The PDK used here is IHP SG13G2 with a modified .lib file: the timing, capacitance and power values were changed, while the .lef, .gds and wire RC files are unchanged. All results below are for the modified .lib, and differ from what the original PDK gives.

--- src/rtl/joypad_p1_register_if.sv ---
// CPU-side FF00 (P1/JOYP) bus between the register stage and the CPU/IF logic.
// master = CPU side, slave = joypad register stage.
interface joypad_p1_register_if;
   logic [7:0] FF00_data_in;
   logic       FF00_load_in;
   logic [7:0] FF00_data_out;
   logic       joypad_interrupt;

   modport master (
      output FF00_data_in,
      output FF00_load_in,
      input  FF00_data_out,
      input  joypad_interrupt
   );

   modport slave (
      input  FF00_data_in,
      input  FF00_load_in,
      output FF00_data_out,
      output joypad_interrupt
   );
endinterface

--- src/rtl/joypad_p1_register.sv ---
// Game Boy P1/JOYP register stage: synchronizes and debounces the NES reader's
// active-low button vector, holds the select bits and raises the joypad IRQ.
module joypad_p1_register #(
   parameter int DEBOUNCE_CYCLES = 16,
   parameter int CNT_W           = 8
) (
   input  logic                    clock,
   input  logic                    reset_n,
   input  logic [7:0]              buttons_n,
   joypad_p1_register_if.slave     cpu,
   output logic [7:0]              buttons_stable
);

   localparam logic [CNT_W-1:0] CNT_LAST = CNT_W'(DEBOUNCE_CYCLES - 1);

   logic [7:0]       sync1_q, sync1_d;
   logic [7:0]       sync2_q, sync2_d;
   logic [7:0]       cand_q, cand_d;
   logic [CNT_W-1:0] cnt_q, cnt_d;
   logic [7:0]       stable_q, stable_d;
   logic [1:0]       sel_q, sel_d;
   logic [7:0]       data_out_q, data_out_d;
   logic             irq_q, irq_d;

   logic [3:0]       nibble_next;
   logic             unused_data_bits;

   // Only bits 5:4 of a CPU write carry meaning for this register.
   assign unused_data_bits = ^{cpu.FF00_data_in[7:6], cpu.FF00_data_in[3:0]};

   always_comb begin
      // NOTE: every always_comb output gets a default first so no path infers a latch.
      sync1_d  = buttons_n;
      sync2_d  = sync1_q;
      cand_d   = cand_q;
      cnt_d    = cnt_q;
      stable_d = stable_q;

      // One shared counter: any change of the sampled vector restarts qualification.
      if (sync2_q != cand_q) begin
         cand_d = sync2_q;
         cnt_d  = '0;
      end else if (cnt_q == CNT_LAST) begin
         stable_d = cand_q;
      end else begin
         cnt_d = cnt_q + CNT_W'(1);
      end
   end

   always_comb begin
      sel_d = sel_q;
      if (cpu.FF00_load_in) begin
         sel_d = cpu.FF00_data_in[5:4];
      end
   end

   always_comb begin
      nibble_next = (sel_q[0] ? 4'hF : stable_q[3:0]) &
                    (sel_q[1] ? 4'hF : stable_q[7:4]);
      data_out_d  = {2'b11, sel_q, nibble_next};
      // A pulse fires only for lines currently shown high that are about to read low.
      irq_d       = |(data_out_q[3:0] & ~nibble_next);
   end

   always_ff @(posedge clock) begin
      // NOTE: reset is synchronous, sampled on the clock edge like any other input.
      if (!reset_n) begin
         sync1_q    <= 8'hFF;
         sync2_q    <= 8'hFF;
         cand_q     <= 8'hFF;
         cnt_q      <= '0;
         stable_q   <= 8'hFF;
         sel_q      <= 2'b11;
         data_out_q <= 8'hFF;
         irq_q      <= 1'b0;
      end else begin
         // NOTE: non-blocking assignments so every flop samples pre-edge values.
         sync1_q    <= sync1_d;
         sync2_q    <= sync2_d;
         cand_q     <= cand_d;
         cnt_q      <= cnt_d;
         stable_q   <= stable_d;
         sel_q      <= sel_d;
         data_out_q <= data_out_d;
         irq_q      <= irq_d;
      end
   end

   assign cpu.FF00_data_out    = data_out_q;
   assign cpu.joypad_interrupt = irq_q;
   assign buttons_stable       = stable_q;

endmodule

--- src/flat_wrapper.sv ---
// flat-port wrapper written by rule: the top's interface ports become plain ports
module joypad_p1_register_flat 
#(
   parameter int DEBOUNCE_CYCLES = 16,
   parameter int CNT_W           = 8
)
  (clock, reset_n, buttons_n, buttons_stable, cpu_FF00_data_in, cpu_FF00_load_in, cpu_FF00_data_out, cpu_joypad_interrupt);
  joypad_p1_register_if cpu_i ();
  input  logic clock;
  input  logic reset_n;
  input  logic [7:0] buttons_n;
  output logic [7:0] buttons_stable;
  input wire logic [$bits(cpu_i.FF00_data_in)-1:0] cpu_FF00_data_in;
  input wire logic [$bits(cpu_i.FF00_load_in)-1:0] cpu_FF00_load_in;
  output wire logic [$bits(cpu_i.FF00_data_out)-1:0] cpu_FF00_data_out;
  output wire logic [$bits(cpu_i.joypad_interrupt)-1:0] cpu_joypad_interrupt;
  assign cpu_i.FF00_data_in = cpu_FF00_data_in;
  assign cpu_i.FF00_load_in = cpu_FF00_load_in;
  assign cpu_FF00_data_out = cpu_i.FF00_data_out;
  assign cpu_joypad_interrupt = cpu_i.joypad_interrupt;
  joypad_p1_register #(.DEBOUNCE_CYCLES(DEBOUNCE_CYCLES), .CNT_W(CNT_W)) u_core (.clock(clock), .reset_n(reset_n), .buttons_n(buttons_n), .cpu(cpu_i), .buttons_stable(buttons_stable));
endmodule
--- config.mk ---
export PLATFORM = ihp-sg13g2
export DESIGN_NAME = joypad_p1_register_flat
export DESIGN_NICKNAME = d
export VERILOG_FILES = /design/src/rtl/joypad_p1_register_if.sv /design/src/rtl/joypad_p1_register.sv /design/src/flat_wrapper.sv
export SDC_FILE = /design/constraint.sdc
export NUM_CORES = 1
export LEC_CHECK = 0
export BUFFER_PORTS_ARGS = -buffer_cell sg13g2_buf_1
export CAP_MARGIN = 40
export CORE_AREA = 18 18 155 90
export DETAILED_ROUTE_END_ITERATION = 12
export DIE_AREA = 0 0 173 108
export GPL_ROUTABILITY_DRIVEN = 0
export LIB_FILES = /design/modified/sg13g2_stdcell_typ_1p20V_25C.lib
export MAX_ROUTING_LAYER = Metal4
export SLEW_MARGIN = 20
export SYNTH_ARGS = -nofsm -noshare
export SYNTH_HDL_FRONTEND = slang
export SYNTH_SLANG_ARGS = --single-unit
--- constraint.sdc ---
create_clock -name clock -period 3.67 [get_ports clock]
set_clock_uncertainty 0.05 [all_clocks]
set_input_delay 0.1835 -clock clock [delete_from_list [all_inputs] [get_ports clock]]
set_output_delay 0.1835 -clock clock [all_outputs]
set_load 0.01 [all_outputs]
--- ihp-sg13g2_excerpts/config.mk ---
# From ihp-sg13g2/config.mk (excerpt)
# The design's config.mk overrides what is set with ?=.
export DONT_USE_CELLS += \
sg13g2_lgcp_1 \
sg13g2_sighold \
sg13g2_slgcp_1 \
sg13g2_dfrbp_2
export IO_PLACER_V ?= Metal2
export IO_PLACER_H ?= Metal3
export CORE_MARGIN ?= 17.5
export PLACE_DENSITY ?= 0.65
export MIN_ROUTING_LAYER    ?= Metal2
export MAX_ROUTING_LAYER    ?= Metal5
--- ihp-sg13g2_excerpts/tech.lef ---
# From ihp-sg13g2/lef/sg13g2_tech.lef (excerpt)
LAYER Metal1
  TYPE ROUTING ;
  DIRECTION HORIZONTAL ;
  PITCH 0.42 ;
  WIDTH 0.16 ;
END Metal1
LAYER Metal2
  TYPE ROUTING ;
  DIRECTION VERTICAL ;
  PITCH 0.48 ;
  WIDTH 0.20 ;
END Metal2
LAYER Metal3
  TYPE ROUTING ;
  DIRECTION HORIZONTAL ;
  PITCH 0.42 ;
  WIDTH 0.20 ;
END Metal3
LAYER Metal4
  TYPE ROUTING ;
  DIRECTION VERTICAL ;
  PITCH 0.48 ;
  WIDTH 0.20 ;
END Metal4
LAYER Metal5
  TYPE ROUTING ;
  DIRECTION HORIZONTAL ;
  PITCH 0.42 ;
  WIDTH 0.20 ;
END Metal5
# From ihp-sg13g2/lef/sg13g2_stdcell.lef (excerpt)
SITE CoreSite
  CLASS CORE ;
  SIZE 0.48 BY 3.78 ;
END CoreSite
--- ihp-sg13g2_excerpts/setRC.tcl ---
# From ihp-sg13g2/setRC.tcl (excerpt)
# Resistance in kohm and capacitance in pF, per um of wire. Final timing uses extracted values instead.
set_layer_rc -layer Metal2 -resistance 2.53519E-03 -capacitance 1.69121E-04
set_layer_rc -layer Metal3 -resistance 1.54329E-03 -capacitance 1.82832E-04
set_layer_rc -layer Metal4 -resistance 6.31424E-04 -capacitance 1.66454E-04
set_layer_rc -layer Metal5 -resistance 6.84051E-04 -capacitance 8.57431E-05
set_wire_rc -signal -resistance 2.07259E-03 -capacitance 1.73072E-04
set_wire_rc -clock -resistance 2.48603E-03 -capacitance 1.44812E-04
--- ihp-sg13g2_excerpts/modified/cells.lib ---
/* Modified .lib (not the original IHP SG13G2 values) */
/* Excerpt of the modified library that the flow read. It holds, for a selection of cell families,
   the type with the most total area after synthesis. Some cells of the worst setup path after
   synthesis are included. Delay tables are given for some arcs of that path, cut to the rows and
   columns near its slews and loads. Where several tables fit an arc's edges, the slowest sets its
   delay; tables that set no delay on this path are left out. Further tables are examples, with
   their first few index points only. Everything else is left out. */
/* /design/modified/sg13g2_stdcell_typ_1p20V_25C.lib (modified) */
library (sg13g2_stdcell_typ_1p20V_25C) {
  delay_model : table_lookup;
  capacitive_load_unit (1,pf);
  leakage_power_unit : "1pW";
  time_unit : "1ns";
  voltage_unit : "1V";
  nom_voltage : 1.2;
  power_lut_template (POWER_7x7ds1) {
    variable_1 : input_transition_time;
    variable_2 : total_output_net_capacitance;
  }
  lu_table_template (TIMING_DELAY_7x7ds1) {
    variable_1 : input_net_transition;
    variable_2 : total_output_net_capacitance;
  }
  power_lut_template (passive_POWER_7x1ds1) {
    variable_1 : input_transition_time;
  }
  cell (sg13g2_a21oi_1) {
    area : 9.072;
    cell_leakage_power : 95.0159;
    pin (Y) {
      direction : "output";
      function : "!((A1*A2)+B1)";
      max_capacitance : 0.3;
      timing () {
        related_pin : "A1";
        timing_sense : negative_unate;
        timing_type : combinational;
        cell_rise (TIMING_DELAY_7x7ds1) {
          index_1 ("0.0186, 0.0966");
          index_2 ("0.001, 0.0234");
          values ( \
            "0.0389355, 0.148323", \
            "0.0602977, 0.175264" \
          );
        }
      }
    }
    pin (A1) {
      direction : "input";
      capacitance : 0.00235086;
    }
    pin (A2) {
      direction : "input";
      capacitance : 0.0023786;
    }
    pin (B1) {
      direction : "input";
      capacitance : 0.00224507;
    }
  }
  cell (sg13g2_and4_1) {
    area : 14.5152;
    cell_leakage_power : 132.161;
    pin (X) {
      direction : "output";
      function : "(A*B*C*D)";
      max_capacitance : 0.3;
      timing () {
        related_pin : "B";
        timing_sense : positive_unate;
        timing_type : combinational;
        cell_rise (TIMING_DELAY_7x7ds1) {
          index_1 ("0.0186, 0.0966, 0.174");
          index_2 ("0.001, 0.0234, 0.039");
          values ( \
            "0.163306, 0.26982, 0.327377", \
            "0.201019, 0.307898, 0.366058", \
            "0.231117, 0.339866, 0.398263" \
          );
        }
      }
    }
    pin (A) {
      direction : "input";
      capacitance : 0.002038;
    }
    pin (B) {
      direction : "input";
      capacitance : 0.00214638;
    }
    pin (C) {
      direction : "input";
      capacitance : 0.00214242;
    }
    pin (D) {
      direction : "input";
      capacitance : 0.00214927;
    }
  }
  cell (sg13g2_buf_1) {
    area : 7.2576;
    cell_leakage_power : 90.4599;
    pin (X) {
      direction : "output";
      function : "A";
      max_capacitance : 0.3;
    }
    pin (A) {
      direction : "input";
      capacitance : 0.00165227;
    }
  }
  cell (sg13g2_buf_8) {
    area : 23.5872;
    pin (X) {
      direction : "output";
      function : "A";
      max_capacitance : 2.4;
      timing () {
        related_pin : "A";
        timing_sense : positive_unate;
        timing_type : combinational;
        cell_rise (TIMING_DELAY_7x7ds1) {
          index_1 ("0.0186, 0.0966, 0.174");
          index_2 ("0.001, 0.1872");
          values ( \
            "0.0508421, 0.117127", \
            "0.0852474, 0.152602", \
            "0.107631, 0.176773" \
          );
        }
      }
    }
    pin (A) {
      direction : "input";
      capacitance : 0.00625302;
    }
  }
  cell (sg13g2_dfrbpq_1) {
    area : 48.9888;
    cell_leakage_power : 449.254;
    pin (Q) {
      direction : "output";
      function : "IQ";
      max_capacitance : 0.3;
      timing () {
        related_pin : "CLK";
        timing_sense : non_unate;
        timing_type : rising_edge;
        cell_fall (TIMING_DELAY_7x7ds1) {
          index_1 ("0.0186, 0.0966");
          index_2 ("0.001, 0.0234");
          values ( \
            "0.200571, 0.271853", \
            "0.249462, 0.320909" \
          );
        }
      }
    }
    pin (CLK) {
      direction : "input";
      capacitance : 0.00293586;
      internal_power () {
        rise_power (passive_POWER_7x1ds1) {
          index_1 ("0.0186, 0.0966");
          values ( \
            "0.0119305, 0.0115133" \
          );
        }
      }
    }
    pin (D) {
      direction : "input";
      capacitance : 0.0015048;
    }
    pin (RESET_B) {
      direction : "input";
      capacitance : 0.00539186;
    }
    ff (IQ,IQN) {
      clear : "RESET_B'";
      clocked_on : "CLK";
      next_state : "D";
    }
  }
  cell (sg13g2_inv_1) {
    area : 5.4432;
    cell_leakage_power : 25.8313;
    pin (Y) {
      direction : "output";
      function : "!(A)";
      max_capacitance : 0.3;
      timing () {
        related_pin : "A";
        timing_sense : negative_unate;
        timing_type : combinational;
        cell_rise (TIMING_DELAY_7x7ds1) {
          index_1 ("0.0186, 0.0966, 0.174");
          index_2 ("0.001, 0.0234, 0.039");
          values ( \
            "0.0199478, 0.08235, 0.124293", \
            "0.0386384, 0.123558, 0.167172", \
            "0.0479755, 0.156199, 0.2049" \
          );
        }
      }
    }
    pin (A) {
      direction : "input";
      capacitance : 0.00226529;
    }
  }
  cell (sg13g2_mux2_1) {
    area : 18.144;
    cell_leakage_power : 206.925;
    pin (X) {
      direction : "output";
      function : "(!S*A0)+(S*A1)";
      max_capacitance : 0.3;
      timing () {
        related_pin : "S";
        timing_sense : negative_unate;
        timing_type : combinational;
        when : "(A0 * !A1)";
        cell_fall (TIMING_DELAY_7x7ds1) {
          index_1 ("0.0186, 0.0966");
          index_2 ("0.001, 0.0234");
          values ( \
            "0.120588, 0.178075", \
            "0.149633, 0.207057" \
          );
        }
      }
    }
    pin (A0) {
      direction : "input";
      capacitance : 0.0025303;
    }
    pin (A1) {
      direction : "input";
      capacitance : 0.002625;
    }
    pin (S) {
      direction : "input";
      capacitance : 0.00459578;
    }
  }
  cell (sg13g2_nand2b_1) {
    area : 9.072;
    cell_leakage_power : 87.4602;
    pin (Y) {
      direction : "output";
      function : "!(!A_N*B)";
      max_capacitance : 0.3;
      timing () {
        related_pin : "A_N";
        timing_sense : positive_unate;
        timing_type : combinational;
        cell_rise (TIMING_DELAY_7x7ds1) {
          index_1 ("0.0186, 0.0966, 0.174");
          index_2 ("0.001, 0.0234");
          values ( \
            "0.0651124, 0.146954", \
            "0.106801, 0.189356", \
            "0.133094, 0.216404" \
          );
        }
      }
      internal_power () {
        related_pin : "B";
        rise_power (POWER_7x7ds1) {
          index_1 ("0.0186, 0.0966");
          index_2 ("0.001, 0.0234");
          values ( \
            "0.00152781, 0.00164231", \
            "0.00141962, 0.00154367" \
          );
        }
      }
    }
    pin (A_N) {
      direction : "input";
      capacitance : 0.00183859;
    }
    pin (B) {
      direction : "input";
      capacitance : 0.0024808;
    }
  }
  cell (sg13g2_nor4_2) {
    area : 21.7728;
    cell_leakage_power : 89.7908;
    pin (Y) {
      direction : "output";
      function : "!(A+B+C+D)";
      max_capacitance : 0.6;
      timing () {
        related_pin : "A";
        timing_sense : negative_unate;
        timing_type : combinational;
        cell_rise (TIMING_DELAY_7x7ds1) {
          index_1 ("0.0186, 0.0966");
          index_2 ("0.001, 0.0468");
          values ( \
            "0.161246, 0.559865", \
            "0.198157, 0.597574" \
          );
        }
      }
    }
    pin (A) {
      direction : "input";
      capacitance : 0.00403122;
    }
    pin (B) {
      direction : "input";
      capacitance : 0.00400201;
    }
    pin (C) {
      direction : "input";
      capacitance : 0.00397044;
    }
    pin (D) {
      direction : "input";
      capacitance : 0.00387378;
    }
  }
  cell (sg13g2_o21ai_1) {
    area : 9.072;
    cell_leakage_power : 63.32;
    pin (Y) {
      direction : "output";
      function : "!((A1+A2)*B1)";
      max_capacitance : 0.3;
      timing () {
        related_pin : "A1";
        timing_sense : negative_unate;
        timing_type : combinational;
        cell_rise (TIMING_DELAY_7x7ds1) {
          index_1 ("0.0186, 0.0966");
          index_2 ("0.001, 0.0234, 0.039");
          values ( \
            "0.100931, 0.337677, 0.499786", \
            "0.143976, 0.386608, 0.549145" \
          );
        }
      }
    }
    pin (A1) {
      direction : "input";
      capacitance : 0.00357384;
    }
    pin (A2) {
      direction : "input";
      capacitance : 0.00354104;
    }
    pin (B1) {
      direction : "input";
      capacitance : 0.00340221;
    }
  }
  cell (sg13g2_or2_1) {
    area : 9.072;
    cell_leakage_power : 48.2559;
    pin (X) {
      direction : "output";
      function : "(A+B)";
      max_capacitance : 0.3;
      timing () {
        related_pin : "A";
        timing_sense : positive_unate;
        timing_type : combinational;
        cell_rise (TIMING_DELAY_7x7ds1) {
          index_1 ("0.0186, 0.0966, 0.174");
          index_2 ("0.001, 0.0234");
          values ( \
            "0.0535484, 0.116224", \
            "0.0888539, 0.152027", \
            "0.111622, 0.175621" \
          );
        }
      }
    }
    pin (A) {
      direction : "input";
      capacitance : 0.00190094;
    }
    pin (B) {
      direction : "input";
      capacitance : 0.00176878;
    }
  }
  cell (sg13g2_tiehi) {
    area : 7.2576;
    cell_leakage_power : 30.1944;
    pin (L_HI) {
      direction : "output";
      function : "1";
    }
  }
  cell (sg13g2_xor2_1) {
    area : 14.5152;
    cell_leakage_power : 97.953;
    pin (X) {
      direction : "output";
      function : "(A^B)";
      max_capacitance : 0.3;
      timing () {
        related_pin : "A";
        timing_sense : positive_unate;
        timing_type : combinational;
        when : "!B";
        cell_fall (TIMING_DELAY_7x7ds1) {
          index_1 ("0.0186, 0.0966");
          index_2 ("0.001, 0.0234");
          values ( \
            "0.132362, 0.225277", \
            "0.176039, 0.270485" \
          );
        }
      }
      internal_power () {
        related_pin : "B";
        rise_power (POWER_7x7ds1) {
          index_1 ("0.0186, 0.0966, 0.174");
          index_2 ("0.001, 0.0234");
          values ( \
            "0.00452715, 0.00426039", \
            "0.00408318, 0.00404781", \
            "0.00398401, 0.00399751" \
          );
        }
      }
    }
    pin (A) {
      direction : "input";
      capacitance : 0.00563036;
    }
    pin (B) {
      direction : "input";
      capacitance : 0.0050329;
    }
  }
}
# results with the modified .lib
The excerpt's cells in the synthesized netlist
cells by type
  library cell     number  area (µm²)
  dfrbpq_1         49      2400.5
  nand2b_1         45      408.2
  xor2_1           11      159.7
  mux2_1           8       145.2
  nor4_2           3       65.3
  buf_1            8       58.1
  a21oi_1          5       45.4
  o21ai_1          5       45.4
  or2_1            4       36.3
  and4_1           2       29.0
  buf_8            1       23.6
  inv_1            2       10.9
  tiehi            1       7.3
  other types (8)  27      232.2
  all cells        171     3666.8

Worst setup path after synthesis, arc by arc
Ideal clock, no wire load.

start of the path
  kind = reg-to-reg
  launch clock arrival = 0.0000 ns

arc by arc
  library cell  timing arc  edge in and out  slew at the input (ns)  load (pF)  arc delay (ns)
  dfrbpq_1      CLK->Q      rise->fall       0.0000                  0.0074     0.2092
  xor2_1        A->X        fall->fall       0.0426                  0.0041     0.1586
  nor4_2        A->Y        fall->rise       0.0762                  0.0047     0.2209
  and4_1        B->X        rise->rise       0.1548                  0.0064     0.2495
  buf_8         A->X        rise->rise       0.0690                  0.0371     0.0860
  mux2_1        S->X        rise->fall       0.0309                  0.0015     0.1265

at the end point
  arrival = 1.0508 ns
  data required time = 3.4634 ns
  path slack = 2.4126 ns

# results with the modified .lib
==> flow_summary.toml <==
[grt]
grt_pass1_vias = 1260
grt_max_degree = 9
overflow = 0
antenna_found_initial = 0
grt_pass1_wl_mm = 7.84
track_usage_pct = 5.20

[worst_setup_path]
r2r-end = "u_core.buttons_stable[7]"
slowest_delay_ns = 0.49
crit_path_start_kind = "register"
cp_slowest_cell = "and4_1"
cp_data_required_time_ns = 3.67
arrival_ns = 1.59
rrSetupSlack_ns = 2.09
crit_family = "simple AND/OR/NAND/NOR gates"
crit_fanout = 8
cp_cell_sequence = "nor4_2, and4_1, mux2_1"
cp-end-kind = "register"
reg2reg_depth = 3
critPathBufInv = 0
r2r_start = "u_core.cnt_q[4]"
worstSetupPathType = "reg2reg"

[floorplanning]
initial_core_util_pct = 39.5
core_area_um2 = 9280
die-area_um2 = 18700
die_h_um = 108
num_io_pins = 36
tap_cells = 0
rows = 18
die_w_um = 173

[clock_tree]
root_buffer = "buf_4"
cts_setup_buffers = 0
clkSinkCount = 49
cts_tree = "done"
cts_buffers = 9
insertion_delay_ns = 0.20
ctsResizeCount = 0
clk_pin_slew_ns = 0.05
clock_path_buffers = 2
cts-htree-levels = 3
cts_hold_buf = 0

[placed_design]
io_buffers = 27
dpl.hpwl_mm = 3.63
pre_cts_ws_ns = 2.09

[flow_run]
cap_violations = 0

[sta]
tightest_slew_ns = 0.386
drv_fanout = 0
fin_ws_ns = 2.09
period_needed_ns = 1.58
relSlewSlack_pct = 84.6
slew_viol_final = 0
setup_viol = 0
fin_setup_tns_ns = 0
grt_setup_unrepaired = "no"
fmax_ghz = 0.631
final_hold_viol_count = 0
fin_crit_sh_pct = 43.2

[finish]
layout_common_cells = "tiehi, dfrbpq_1, nand2b_1"
nNetsFinal = 275
drive_gt1_share_pct = 7.28
final_common_cell = "tiehi"
insertedDiodeCount = 0
area_growth_pct = 20.5

[min_path]
min_path_type = "in2reg"
worstHoldEndpoint = "u_core.sync1_q[6]"
hold_start = "buttons_n[6]"
whs_path_depth = 2

[synth]
synthCells = 171
synth.ff_latch_count = 49
synth-seq-area-share_pct = 65.5
ys_warn_count = 1
synth.distinct_cells = 21
syn_area_um2 = 3670
avgSynthCellArea_um2 = 21.4

[routing]
vias = 1169
wl_metal2_mm = 2.93
routed_via_density = 4.48
avgRoutedWirePerCell_um = 18.3
finalWirelength_mm = 4.77
antenna_left = 0
metal4_length_um = 0
wl_metal3_mm = 1.84
drc = 0
first_iter_violations = 40
first_pass_iters = 3

[outcome]
outcome = "finished, final reports clean"

[power]
power_leakage_nw = 181
vdd_ir_drop_max_v = 0.000893
p_total_w = 0.00103
powerDensity_nw_per_um2 = 233
Yosys cell counts:
| library cell | n | area (um^2) |
|---|---|---|
| a21oi_1 | 5 | 45.4 |
| xor2_1 | 11 | 160 |
| xnor2_1 | 1 | 14.5 |
| nand4_1 | 2 | 21.8 |
| nand2_1 | 7 | 50.8 |
| buf_1 | 8 | 58.1 |
| and4_1 | 2 | 29.0 |
| dfrbpq_1 | 49 | 2400 |
| buf_8 | 1 | 23.6 |
| inv_1 | 2 | 10.9 |
| nor3_1 | 2 | 18.1 |
| mux2_1 | 8 | 145 |
| buf_2 | 1 | 9.07 |
| or2_1 | 4 | 36.3 |
| tiehi | 1 | 7.26 |
| a22oi_1 | 2 | 21.7 |
| nor4_2 | 3 | 65.3 |
| nand3_1 | 5 | 45.4 |
| nand2b_1 | 45 | 408 |
| o21ai_1 | 5 | 45.4 |
| nor2_1 | 7 | 50.8 |
sequential cells by signal (all words and copies together), names as in the netlist:
signal	cells
u_core.cand_q	8
u_core.cpu.FF00_data_out	6
u_core.sync2_q	8
u_core.buttons_stable	8
u_core.cnt_q	8
u_core.sync1_q	8
u_core.sel_q	2
u_core.cpu.joypad_interrupt	1
worst max-delay path by stage:
stage                     start                       end  depth (start not counted)
6_report        u_core.cnt_q[4]  u_core.buttons_stable[7]                          3
5_1_grt        u_core.cand_q[1]           u_core.cnt_q[2]                          4
4_1_cts         u_core.cnt_q[4]  u_core.buttons_stable[7]                          3
3_5_place_dp    u_core.cnt_q[4]  u_core.buttons_stable[7]                          3
3_3_place_gp    u_core.cnt_q[4]  u_core.buttons_stable[7]                          3
2_1_floorplan  u_core.cand_q[2]  u_core.buttons_stable[0]                          5
kinds of logic (layout without fill, tap and decap cells):
family,after synthesis,count (layout),share of synthesized area [%]
flip-flops,49,49,65.5
buffers and inverters,12,52,2.77
multiplexers,8,8,3.96
AO/OA/AOI/OAI,12,12,3.07
AND/OR/NAND/NOR,77,77,19.8
XOR/XNOR,12,12,4.75
other,1,51,0.198
report_power, final:
| part | total (W) | switching [W] | internal (W) |
|---|---|---|---|
| Combinational | 0.0000274 | 0.0000170 | 0.0000105 |
| Sequential | 0.000745 | 0.00000461 | 0.000740 |
| Clock | 0.000259 | 0.000118 | 0.000141 |
layout make-up:
class	count	area (um^2)
Clock buffer	16	232
Fill cell	551	4860
Inverter	2	10.9
Multi-Input combinational cell	109	1160
Sequential cell	49	2400
Tie cell	51	370
Timing Repair Buffer	34	247
stage by stage:
stage / hold WS (ns) / utilization [%] / std cells / area, um^2
2_1_floorplan: 0.260 / - / 221 / 4030
3_3_place_gp: 0.281 / 45.1 / 245 / 4190
3_5_place_dp: 0.285 / 45.1 / 245 / 4190
4_1_cts: 0.0955 / 47.6 / 261 / 4420
5_1_grt: 0.0811 / 47.6 / 261 / 4420
6_report: 0.103 / 47.6 / 261 / 4420
layer usage:
layer	GRT usage [%]	vias up	share of wire, %
Metal5	-	-	0
Metal4	0	0	0
Metal3	5.59	0	39
Metal2	9.90	448	61
Metal1	-	721	-
worst register-to-register path, stage delays in order (launching register included):
cell      delay, ns
dfrbpq_1       0.29
nor4_2         0.42
and4_1         0.49
mux2_1         0.19
No activity file was read; power rests on OpenSTA's default activity.
